### src/rtl/barrido_lineas_pkg.sv
// Shared constants and FSM encoding for the line scan sequencer.
package barrido_lineas_pkg;

  localparam int unsigned SelW      = 3;
  localparam int unsigned NumLineas = 8;

  typedef enum logic {
    StInactivo = 1'b0,
    StBarrido  = 1'b1
  } estado_e;

endpackage

### src/rtl/divisor_barrido.sv
// Dwell prescaler: counts 0..Div-1 while enabled, pulses tick on the last count.
module divisor_barrido #(
  parameter int unsigned Div = 1000
) (
  input  logic clk_i,
  input  logic reset_i,
  input  logic clr_i,
  input  logic en_i,
  output logic tick_o
);

  localparam int unsigned CntW = $clog2(Div);

  logic [CntW-1:0] cnt_q, cnt_d;

  // Terminal count only counts as a tick while the scan is running.
  assign tick_o = en_i && (cnt_q == CntW'(Div - 1));

  // Next prescaler value: clear dominates, wrap on tick.
  always_comb begin
    cnt_d = cnt_q;
    if (clr_i) begin
      cnt_d = '0;
    end else if (en_i) begin
      cnt_d = tick_o ? '0 : cnt_q + CntW'(1);
    end
  end

  // Prescaler register with synchronous reset.
  always_ff @(posedge clk_i) begin
    if (reset_i) cnt_q <= '0;
    else         cnt_q <= cnt_d;
  end

endmodule

### src/rtl/barrido_lineas.sv
// Scan sequencer for a 3-to-8 line decoder: steps the select, debounces each line's
// return sample across sweeps and reports presses through a valid/accept handshake.
module barrido_lineas
  import barrido_lineas_pkg::*;
#(
  parameter int unsigned DIV = 1000,
  parameter int unsigned DEB = 4
) (
  input  logic            clk,
  input  logic            reset,
  input  logic            habilitar,
  output logic [SelW-1:0] sel,
  input  logic            retorno,
  output logic [SelW-1:0] codigo,
  output logic            valido,
  input  logic            aceptado,
  output logic            desborde
);

  localparam int unsigned CntW = $clog2(DEB + 1);

  estado_e              estado_q, estado_d;
  logic [SelW-1:0]      sel_q, sel_d;
  logic [NumLineas-1:0] level_q, level_d;
  logic [CntW-1:0]      cnt_q [NumLineas];
  logic [CntW-1:0]      cnt_d [NumLineas];
  logic [CntW-1:0]      cnt_inc;
  logic                 ev_q, ev_d;
  logic [SelW-1:0]      ev_code_q, ev_code_d;
  logic [SelW-1:0]      codigo_q, codigo_d;
  logic                 valido_q, valido_d;
  logic                 desborde_q, desborde_d;
  logic                 activo;
  logic                 tick;

  // Falling habilitar drops out of the scan in the same cycle, so no sample is taken.
  assign activo = (estado_q == StBarrido) && habilitar;

  divisor_barrido #(
    .Div (DIV)
  ) u_divisor (
    .clk_i   (clk),
    .reset_i (reset),
    .clr_i   (!activo),
    .en_i    (activo),
    .tick_o  (tick)
  );

  // FSM next state.
  always_comb begin
    estado_d = estado_q;
    unique case (estado_q)
      StInactivo: if (habilitar)  estado_d = StBarrido;
      StBarrido:  if (!habilitar) estado_d = StInactivo;
      default:    estado_d = StInactivo;
    endcase
  end

  // Select stepping and per-line debounce of the sampled line.
  always_comb begin
    sel_d     = sel_q;
    level_d   = level_q;
    cnt_d     = cnt_q;
    ev_d      = 1'b0;
    ev_code_d = ev_code_q;
    cnt_inc   = cnt_q[sel_q] + CntW'(1);
    if (!activo) begin
      sel_d = '0;
      for (int i = 0; i < NumLineas; i++) cnt_d[i] = '0;
    end else if (tick) begin
      sel_d     = sel_q + SelW'(1);
      ev_code_d = ~sel_q;
      if (retorno == level_q[sel_q]) begin
        cnt_d[sel_q] = '0;
      end else if (cnt_inc == CntW'(DEB)) begin
        level_d[sel_q] = retorno;
        cnt_d[sel_q]   = '0;
        ev_d           = retorno;  // only 0->1 is reported
      end else begin
        cnt_d[sel_q] = cnt_inc;
      end
    end
  end

  // Output register: a new event wins over an accept; a full register drops it.
  always_comb begin
    codigo_d   = codigo_q;
    valido_d   = valido_q;
    desborde_d = desborde_q;
    if (ev_q) begin
      if (valido_q && !aceptado) begin
        desborde_d = 1'b1;
      end else begin
        codigo_d = ev_code_q;
        valido_d = 1'b1;
      end
    end else if (valido_q && aceptado) begin
      valido_d = 1'b0;
    end
  end

  // State registers with synchronous reset.
  always_ff @(posedge clk) begin
    if (reset) begin
      estado_q   <= StInactivo;
      sel_q      <= '0;
      level_q    <= '0;
      ev_q       <= 1'b0;
      ev_code_q  <= '0;
      codigo_q   <= '0;
      valido_q   <= 1'b0;
      desborde_q <= 1'b0;
      for (int i = 0; i < NumLineas; i++) cnt_q[i] <= '0;
    end else begin
      estado_q   <= estado_d;
      sel_q      <= sel_d;
      level_q    <= level_d;
      ev_q       <= ev_d;
      ev_code_q  <= ev_code_d;
      codigo_q   <= codigo_d;
      valido_q   <= valido_d;
      desborde_q <= desborde_d;
      for (int i = 0; i < NumLineas; i++) cnt_q[i] <= cnt_d[i];
    end
  end

  assign sel      = sel_q;
  assign codigo   = codigo_q;
  assign valido   = valido_q;
  assign desborde = desborde_q;

endmodule

### config.mk
export PLATFORM = ihp-sg13g2
export DESIGN_NAME = barrido_lineas
export DESIGN_NICKNAME = d
export VERILOG_FILES = /design/src/rtl/barrido_lineas_pkg.sv /design/src/rtl/divisor_barrido.sv /design/src/rtl/barrido_lineas.sv
export SDC_FILE = /design/constraint.sdc
export NUM_CORES = 1
export LEC_CHECK = 0
export BUFFER_PORTS_ARGS = -buffer_cell sg13g2_buf_4
export CORE_ASPECT_RATIO = 0.75
export CORE_MARGIN = 25
export CORE_UTILIZATION = 50
export CTS_BUF_LIST = sg13g2_buf_16
export CTS_CLUSTER_DIAMETER = 150
export DETAILED_ROUTE_END_ITERATION = 10
export PLACE_DENSITY_LB_ADDON = 0.1
export SLEW_MARGIN = 20
export SYNTH_ARGS = -nofsm -noshare
export SYNTH_HDL_FRONTEND = slang
export SYNTH_SLANG_ARGS = --single-unit
### constraint.sdc
create_clock -name clk -period 3.4 [get_ports clk]
set_input_delay 0.68 -clock clk [delete_from_list [all_inputs] [get_ports clk]]
set_output_delay 0.68 -clock clk [all_outputs]
set_load 0.05 [all_outputs]
==> results.py, run 1 <==
metrics = {
    "critical_path": {
        "r2r.worst_path.cells": 8,
        "critPathLaunchType": "flop",
        "critical-path-max-stage-delay_ns": 0.48,
        "timing.rr.start": "sel[0]",
        "cp.required_ns": 3.40,
        "worstPathArrival_ns": 2.10,
        "crit_path_start": "sel[0]",
        "rrSetupSlack_ns": 1.30,
        "crit_chain": "buf_1 -> buf_1 -> mux2_1 -> a221oi_1 -> o21ai_1 -> nand2_1 -> nand4_1 -> o21ai_1",
        "crit_fanout": 8,
        "r2r-end": "cnt_q[14]",
        "criticalPathCategory": "flop to flop",
        "cp_slowest_cell": "nand4_1",
        "endpoint_kind": "flop",
    },
    "sta": {
        "grt_setup_unrepaired": "false",
        "slew_viol_final": 0,
        "finalHoldViolCount": 0,
        "fin_ws_ns": 1.30,
        "fin_worst_skew_ns": 0.00270,
        "clock.fmax_mhz": 476,
        "relSlewSlack_pct": 77.7,
        "final-setup-viol-count": 0,
        "worstMarginPinSlew_ns": 0.559,
        "post-route-period-util_pct": 61.8,
        "final.setup.tns_ns": 0,
        "min_period_ns": 2.10,
        "fanout_violations": 0,
    },
    "logic_synthesis": {
        "yosys.area.top_type_share_pct": 50.9,
        "synthTopCellsByArea": "dfrbpq_1, o21ai_1, nand3_1",
        "ys.flop_type": "dfrbpq_1",
        "seq_area_frac_synth_pct": 50.9,
        "synth_top_cell_by_area": "dfrbpq_1",
        "netlist_area_um2": 5300,
        "synth.distinct_cells": 35,
        "ys_ff_latch": 55,
        "synth.avg_cell_area_um2": 17.3,
        "syn_inst": 306,
        "synthTopCellsByCount": "dfrbpq_1, o21ai_1, nand3_1, nand2_1, nor2_1",
        "yosysWarnings": 1,
    },
    "power": {
        "pwr-share-clk_pct": 38.7,
        "ir_worst_vdd_mv": 5.11,
        "p_switching_w": 0.000194,
        "p_int_w": 0.00127,
        "leakagePower_nw": 288,
        "p_sw_share_pct": 13.3,
        "p_comb_share_pct": 1.2,
        "p_total_w": 0.00146,
        "power_density_nw_per_um2": 238,
        "pwr-share-seq_pct": 60.1,
    },
    "floorplanning": {
        "tap_cells": 0,
        "die_area_um2": 23500,
        "die_width_um": 169,
        "coreArea_um2": 10300,
        "start_util_pct": 51.6,
        "rows": 23,
        "die_h_um": 139,
        "ioPinCount": 13,
    },
    "finish": {
        "final_nets": 387,
        "syn2layout_area_growth_pct": 15.9,
        "drive_above_1_share_pct": 7.09,
        "diodes": 0,
    },
    "placed_design": {
        "dp_hpwl_um": 6480,
        "dp_slack_ns": 1.34,
        "place_congestion": 0.472,
        "port-buffer-count": 12,
    },
    "global_routing": {
        "grt_max_degree": 9,
        "grt_use_total_pct": 5.16,
        "grt.overflow.total": 0,
        "antenna_found_initial": 0,
        "grt_pass1_vias": 2360,
        "grt_pass1_wl_um": 14000,
    },
    "clocking": {
        "cts_sinks": 55,
        "post_cts_resized": 0,
        "cts_buffer_depth": 2,
        "numCtsBuffers": 9,
        "path_clk_slew_ns": 0.02,
        "post-cts-setup-buffers": 0,
        "hold_buffers": 0,
        "cts-root-buf": "buf_16",
        "h-tree-depth": 3,
        "cts_tree": "built",
        "worstSkewPairLatency_ns": 0.16,
    },
    "worst_hold_path": {
        "hold_end": "cnt_q[23]",
        "min-delay-start": "cnt_q[23]",
        "hold_depth": 2,
        "hold_path.class": "flop to flop",
    },
    "detailed_routing": {
        "wl_metal3_um": 4090,
        "drcViolationCount": 0,
        "vias": 2264,
        "dr.first_iter.drc_count": 117,
        "wl_metal4_um": 146,
        "metal2Wirelength_um": 4280,
        "dr.pass1.iters": 4,
        "wl_um": 8520,
        "antenna_left": 0,
        "viasPerCell": 5.94,
        "wire_per_inst_um": 22.4,
    },
    "run_status": {
        "run_status": "complete, no violations",
    },
    "flow_run": {
        "max-cap-violations": 0,
    },
}
==> stage by stage <==
step / util, % / instance area (um^2) / cells / hold WS, ns
floorplan: - / 5690 / 360 / 0.265
global placement: 55.8 / 5730 / 371 / 0.277
detailed placement: 55.8 / 5730 / 371 / 0.279
CTS: 59.8 / 6140 / 381 / 0.286
global route: 59.8 / 6140 / 381 / 0.304
finish: 59.8 / 6140 / 381 / 0.285
==> per-layer routing <==
metal / track usage [%] / vias to the layer above / part of all wire, %
Metal1: - / 1224 / -
Metal2: 11.9 / 1023 / 50
Metal3: 9.04 / 17 / 48
Metal4: 0 / 0 / 1.7
Metal5: 0 / - / 0
==> worst max-delay path, delay by kind of cell, from the launching register on <==
| kind | cells | cell delay [ns] |
|---|---|---|
| AO/OA/AOI/OAI | 3 | 0.52 |
| AND/OR/NAND/NOR | 2 | 0.56 |
| buffers and inverters | 2 | 0.42 |
| multiplexers | 1 | 0.20 |
| flip-flops | 1 | 0.24 |
==> area by class of cell <==
type / count / area, um^2
fillers: 542 / 4130
flip-flops and latches: 55 / 2690
multi-input cells: 224 / 2290
clock buffers: 9 / 408
tie cells: 55 / 399
repair buffers: 31 / 312
inverters: 6 / 32.7
clock inverters: 1 / 5.44
==> cell usage in the layout (no fill, tap or decap), types with 12 or more instances in the layout <==
cell	Yosys	routed
buf_4	4	12
nor2b_1	13	13
tiehi	1	55
nand3_1	32	32
dfrbpq_1	55	55
nand2_1	22	22
o21ai_1	55	55
buf_1	8	19
nor2_1	22	22
==> worst max-delay path by stage <==
stage / cells past startpoint / to
finish: 8 / cnt_q[14]
global route: 8 / cnt_q[22]
CTS: 8 / cnt_q[14]
detailed placement: 8 / cnt_q[14]
global placement: 6 / cnt_q[18]
floorplan: 7 / level_q[0]
==> registers in the layout, indices dropped and copies added, names as in the netlist <==
name / flops
ev_code_q: 3
desborde: 1
level_q: 8
estado_q: 1
cnt_q: 24
sel: 3
u_divisor.cnt_q: 10
codigo: 3
valido: 1
ev_q: 1
==> cell families after synthesis <==
family                    after synthesis  synth area share [%]
AOI/OAI and AO/OA                      71                  12.6
muxes                                  11                  5.31
buffers and inverters                  26                  5.82
other                                   1                 0.137
xor gates and xnor gates                9                  2.47
DFF                                    55                  50.9
and+or+nand+nor                       133                  22.8
==> power by group through the flow <==
stage	logic [W]	registers (W)	clock network (W)
floorplan	0.0000111	0.000885	0
global placement	0.0000162	0.000885	0
detailed placement	0.0000163	0.000885	0
CTS	0.0000163	0.000878	0.000576
global route	0.0000200	0.000878	0.000600
finish	0.0000170	0.000878	0.000566
Power figures use the tool's default switching activity.
==> run 2: changes to the inputs <==
==> constraint.sdc (replaced) <==
create_clock -name clk -period 1.72 [get_ports clk]
set_input_delay 0.344 -clock clk [delete_from_list [all_inputs] [get_ports clk]]
set_output_delay 0.344 -clock clk [all_outputs]
set_load 0.05 [all_outputs]
==> run 2 against run 1 <==
  * Final cell count up 2.1%
  * Design area grew 1.3%
  * Combinational power is 100% higher
  * Power is 97% higher
  * Worst setup slack lost 1.1 ns
==> results.py, run 2 (same netlist as run 1, synthesis figures left out) <==
metrics = {
    "critical_path": {
        "rrSetupSlack_ns": 0.17,
        "crit_fanout": 8,
        "endpoint_kind": "flop",
        "cp_top_family": "compound AO/OA/AOI/OAI gates",
        "cp.required_ns": 1.74,
        "crit_chain": "buf_2 -> buf_1 -> nor2_1 -> a22oi_1 -> o21ai_1 -> o21ai_1 -> nand4_1 -> buf_1 -> o21ai_1",
        "criticalPathCategory": "flop to flop",
        "r2r-end": "cnt_q[5]",
        "timing.rr.start": "sel[0]",
        "critical-path-max-stage-delay_ns": 0.19,
        "critPathLaunchType": "flop",
        "worstPathArrival_ns": 1.58,
        "cp_slowest_cell": "o21ai_1",
        "crit_top_cell": "o21ai_1",
        "r2r.worst_path.cells": 9,
        "crit_buf_inv": 3,
        "crit_cells": 9,
    },
    "clocking": {
        "cts_buffer_depth": 2,
        "post-cts-setup-buffers": 0,
        "hold_buffers": 0,
        "cts_sinks": 55,
        "path_clk_slew_ns": 0.02,
        "post_cts_resized": 0,
        "numCtsBuffers": 9,
        "cts-root-buf": "buf_16",
        "cts_tree": "built",
        "worstSkewPairLatency_ns": 0.16,
        "h-tree-depth": 3,
    },
    "worst_hold_path": {
        "min-delay-start": "cnt_q[17]",
        "hold_end": "cnt_q[17]",
        "hold_depth": 2,
        "hold_path.class": "flop to flop",
    },
    "global_routing": {
        "antenna_found_initial": 0,
        "grt_max_degree": 9,
        "grt_pass1_wl_um": 14500,
        "grt_use_total_pct": 5.26,
        "grt.overflow.total": 0,
        "grt_pass1_vias": 2412,
    },
    "finish": {
        "regMostFlops": "cnt_q",
        "n_fill_cell": 537,
        "drive_above_1_share_pct": 7.71,
        "diodes": 0,
        "largest_reg_flops": 24,
        "largest_registers": "cnt_q x24, u_divisor.cnt_q x10, level_q x8",
        "layoutNonFillerInstCount": 389,
        "syn2layout_area_growth_pct": 17.4,
        "final_core_util_pct": 60.6,
        "multiInputGateArea_um2": 2290,
        "final_nets": 395,
        "register_area_um2": 2690,
        "most-common-layout-cells": "o21ai_1, dfrbpq_1, tiehi, nand3_1, buf_1",
    },
    "power": {
        "ir_worst_vdd_mv": 5.13,
        "pwr-share-clk_pct": 38.6,
        "p_sw_share_pct": 13.1,
        "p_int_w": 0.00251,
        "p_total_w": 0.00288,
        "p_comb_share_pct": 1.2,
        "leakagePower_nw": 284,
        "power_density_nw_per_um2": 464,
        "pwr-share-seq_pct": 60.2,
        "p_switching_w": 0.000377,
    },
    "sta": {
        "grt_setup_unrepaired": "false",
        "worstMarginPinSlew_ns": 0.289,
        "relSlewSlack_pct": 88.5,
        "clock.fmax_mhz": 644,
        "final.setup.tns_ns": 0,
        "fanout_violations": 0,
        "min_period_ns": 1.55,
        "slew_viol_final": 0,
        "final-setup-viol-count": 0,
        "finalHoldViolCount": 0,
        "fin_ws_ns": 0.167,
        "fin_worst_skew_ns": 0.00354,
        "post-route-period-util_pct": 90.3,
    },
    "detailed_routing": {
        "wire_per_inst_um": 22.4,
        "antenna_left": 0,
        "viasPerCell": 5.92,
        "vias": 2304,
        "drcViolationCount": 0,
        "dr.first_iter.drc_count": 108,
        "dr.pass1.iters": 6,
        "wl_um": 8700,
    },
    "floorplanning": {
        "die_h_um": 139,
        "ioPinCount": 13,
        "die_area_um2": 23500,
        "die_width_um": 169,
        "tap_cells": 0,
        "start_util_pct": 51.6,
        "coreArea_um2": 10300,
        "rows": 23,
    },
    "placed_design": {
        "place_congestion": 0.479,
        "port-buffer-count": 12,
        "dp_slack_ns": 0.185,
        "dpl.cell_count": 379,
        "dp_hpwl_um": 6650,
    },
    "run_status": {
        "run_status": "complete, no violations",
    },
    "flow_run": {
        "max-cap-violations": 0,
    },
}
## run 2: worst max-delay path by stage
| stage | end | from | slack [ns] |
|---|---|---|---|
| after global placement | level_q[1] | habilitar | 0.22 |
| after floorplan | level_q[2] | sel[0] | 0.16 |
| after global routing | cnt_q[8] | sel[0] | 0.03 |
| after CTS | cnt_q[8] | sel[0] | 0.18 |
| after detailed placement | level_q[1] | habilitar | 0.19 |
| final | cnt_q[5] | sel[0] | 0.17 |
## run 2: worst register-to-register path, delay by kind of cell, from the launching register on
kind            cells  stage delay (ns)
buf+inv             3             0.47
flops               1             0.18
compound gates      4             0.55
simple gates        2             0.23
## run 2: per-layer routing
metal	track usage (%)	wire length [um]	up-vias
Metal1	-	-	1238
Metal4	0	199	0
Metal5	0	0	-
Metal3	9.16	4090	42
Metal2	12.2	4400	1024
## run 2: power groups by stage
| stage | sequential [W] | combinational [W] | clock, W |
|---|---|---|---|
| after floorplan | 0.00175 | 0.0000220 | 0 |
| after global placement | 0.00175 | 0.0000324 | 0 |
| after detailed placement | 0.00175 | 0.0000325 | 0 |
| after CTS | 0.00174 | 0.0000326 | 0.00114 |
| after global routing | 0.00174 | 0.0000395 | 0.00118 |
| final | 0.00174 | 0.0000340 | 0.00111 |
## run 2: area by class of cell
| cell class | instances | area share (%) |
|---|---|---|
| tie | 55 | 6.42 |
| sequential | 55 | 43.3 |
| inverter | 6 | 0.525 |
| timing repair buffer | 39 | 6.27 |
| multi-input combinational | 224 | 36.8 |
| clock inverter | 1 | 0.0875 |
| clock buffer | 9 | 6.57 |
## run 2: per-stage QoR
stage	hold slack, ns	area [um^2]
6_report	0.290	6220
5_1_grt	0.303	6220
4_1_cts	0.294	6220
3_5_place_dp	0.287	5800
3_3_place_gp	0.278	5800
2_1_floorplan	0.265	5690
==> run 3: changes to the inputs <==
--- a/config.mk
+++ b/config.mk
@@ -13,6 +13,7 @@
 export CTS_CLUSTER_DIAMETER = 150
 export DETAILED_ROUTE_END_ITERATION = 10
 export PLACE_DENSITY_LB_ADDON = 0.1
+export SKIP_LAST_GASP = 1
 export SLEW_MARGIN = 20
 export SYNTH_ARGS = -nofsm -noshare
 export SYNTH_HDL_FRONTEND = slang
==> constraint.sdc (replaced) <==
create_clock -name clk -period 1.9 [get_ports clk]
set_input_delay 0.38 -clock clk [delete_from_list [all_inputs] [get_ports clk]]
set_output_delay 0.38 -clock clk [all_outputs]
set_load 0.05 [all_outputs]
==> run 3 against run 2 <==
  * Maximum frequency decreased by 5.0%
  * Worst setup slack better by 0.099 ns
  * Clock skew grew 0.0044 ns
  * Non-clock buffer count is 3 lower
  * Sequential cell count stayed put
  * Via count decreased by 0.30%
  * Clock-buffer cell count unchanged
  * Critical endpoint is now cnt_q[21]
  * Largest cell class unchanged
  * Highest routed layer is now Metal5
==> results.py, run 3 (same netlist as run 1, synthesis figures left out) <==
metrics = {
    "global_routing": {
        "antenna_found_initial": 0,
        "grt_max_degree": 9,
        "grt.overflow.total": 0,
        "grt_use_total_pct": 5.31,
        "grt_pass1_wl_um": 14400,
        "grt_pass1_vias": 2409,
    },
    "clocking": {
        "post_cts_resized": 0,
        "hold_buffers": 0,
        "path_clk_slew_ns": 0.02,
        "post-cts-setup-buffers": 0,
        "worstSkewPairLatency_ns": 0.17,
        "numCtsBuffers": 9,
        "cts_tree": "built",
        "cts_sinks": 55,
        "h-tree-depth": 3,
        "cts_buffer_depth": 2,
        "cts-root-buf": "buf_16",
    },
    "critical_path": {
        "crit_fanout": 8,
        "critPathLaunchType": "flop",
        "rrSetupSlack_ns": 0.27,
        "endpoint_kind": "flop",
        "criticalPathCategory": "flop to flop",
        "cp.required_ns": 1.92,
        "worstPathArrival_ns": 1.66,
    },
    "detailed_routing": {
        "drcViolationCount": 0,
        "viasPerCell": 5.95,
        "dr.pass1.iters": 4,
        "wire_per_inst_um": 22.6,
        "antenna_left": 0,
        "wl_um": 8730,
        "dr.first_iter.drc_count": 153,
        "vias": 2297,
    },
    "finish": {
        "syn2layout_area_growth_pct": 16.7,
        "final_nets": 392,
        "most-common-layout-cells": "o21ai_1, dfrbpq_1, tiehi, nand3_1",
        "regMostFlops": "cnt_q",
        "drive_above_1_share_pct": 7.77,
        "diodes": 0,
        "largest_registers": "cnt_q x24, u_divisor.cnt_q x10, level_q x8",
        "fin_area_um2": 6180,
        "largest_reg_flops": 24,
    },
    "power": {
        "ir_worst_vdd_mv": 13.2,
        "p_total_w": 0.00262,
        "power_density_nw_per_um2": 424,
        "leakagePower_nw": 290,
    },
    "flow_run": {
        "max-cap-violations": 0,
    },
    "floorplanning": {
        "die_width_um": 169,
        "tap_cells": 0,
        "ioPinCount": 13,
        "rows": 23,
        "die_h_um": 139,
        "coreArea_um2": 10300,
        "die_area_um2": 23500,
        "start_util_pct": 51.6,
    },
    "sta": {
        "finalHoldViolCount": 0,
        "final-setup-viol-count": 0,
        "slew_viol_final": 0,
        "fin_worst_skew_ns": 0.00797,
        "worstMarginPinSlew_ns": 0.308,
        "final.setup.tns_ns": 0,
        "min_period_ns": 1.63,
        "post-route-period-util_pct": 86.0,
        "grt_setup_unrepaired": "false",
        "fanout_violations": 0,
        "whs_ns": 0.288,
        "relSlewSlack_pct": 87.7,
        "clock.fmax_mhz": 612,
    },
    "placed_design": {
        "placed_area_um2": 5770,
        "dp_hpwl_um": 6530,
        "port-buffer-count": 12,
        "place_congestion": 0.472,
    },
    "run_status": {
        "run_status": "complete, no violations",
    },
    "worst_hold_path": {
        "hold_path.class": "flop to flop",
    },
}
==> run 3: changes by cell type in the layout (fill, tap and decap cells not counted) <==
cell	change
buf_1	-3
buf_2	+1
buf_8	-1
==> run 3: path summary, 6_finish.rpt <==
check             from         to  depth (start not counted)
max             sel[0]  cnt_q[21]                          8
max reg2reg     sel[0]  cnt_q[21]                          8
min          cnt_q[20]  cnt_q[20]                          2
min reg2reg  cnt_q[20]  cnt_q[20]                          2
==> run 3: report_power, final <==
part / switching (W) / internal, W
Clock: 0.000327 / 0.000690
Sequential: 0.000000616 / 0.00157
Combinational: 0.0000235 / 0.00000745
Total: 0.000352 / 0.00227
==> run 3: critical path, cell delays in order (launching register included) <==
cell and delay (ns):
dfrbpq_1 0.25, buf_2 0.18, mux2_1 0.20, mux2_1 0.13, and2_1 0.10, o21ai_1 0.17
nand3b_1 0.12, buf_1 0.20, o21ai_1 0.15
==> run 3: final cells by class <==
cell class,count,area (um^2)
fillers,523,4080
flip-flops and latches,55,2690
multi-input cells,224,2290
clock buffers,9,408
tie cells,55,399
repair buffers,36,354
inverters,6,32.7
clock inverters,1,5.44
==> run 3: metrics by stage <==
step / util, % / setup WS [ns] / instances
4_1_cts: 60.2 / 0.282 / 386
3_3_place_gp: 56.2 / 0.276 / 376
2_1_floorplan: - / 0.345 / 360
3_5_place_dp: 56.2 / 0.189 / 376
5_1_grt: 60.2 / 0.152 / 386
6_report: 60.2 / 0.265 / 386
==> run 3: metal layers <==
metal / vias up / wire length (um) / GRT usage, %
Metal5: - / 44 / 0
Metal4: 2 / 96 / 0
Metal3: 34 / 4150 / 9.34
Metal2: 1028 / 4440 / 12.2
Metal1: 1233 / - / -
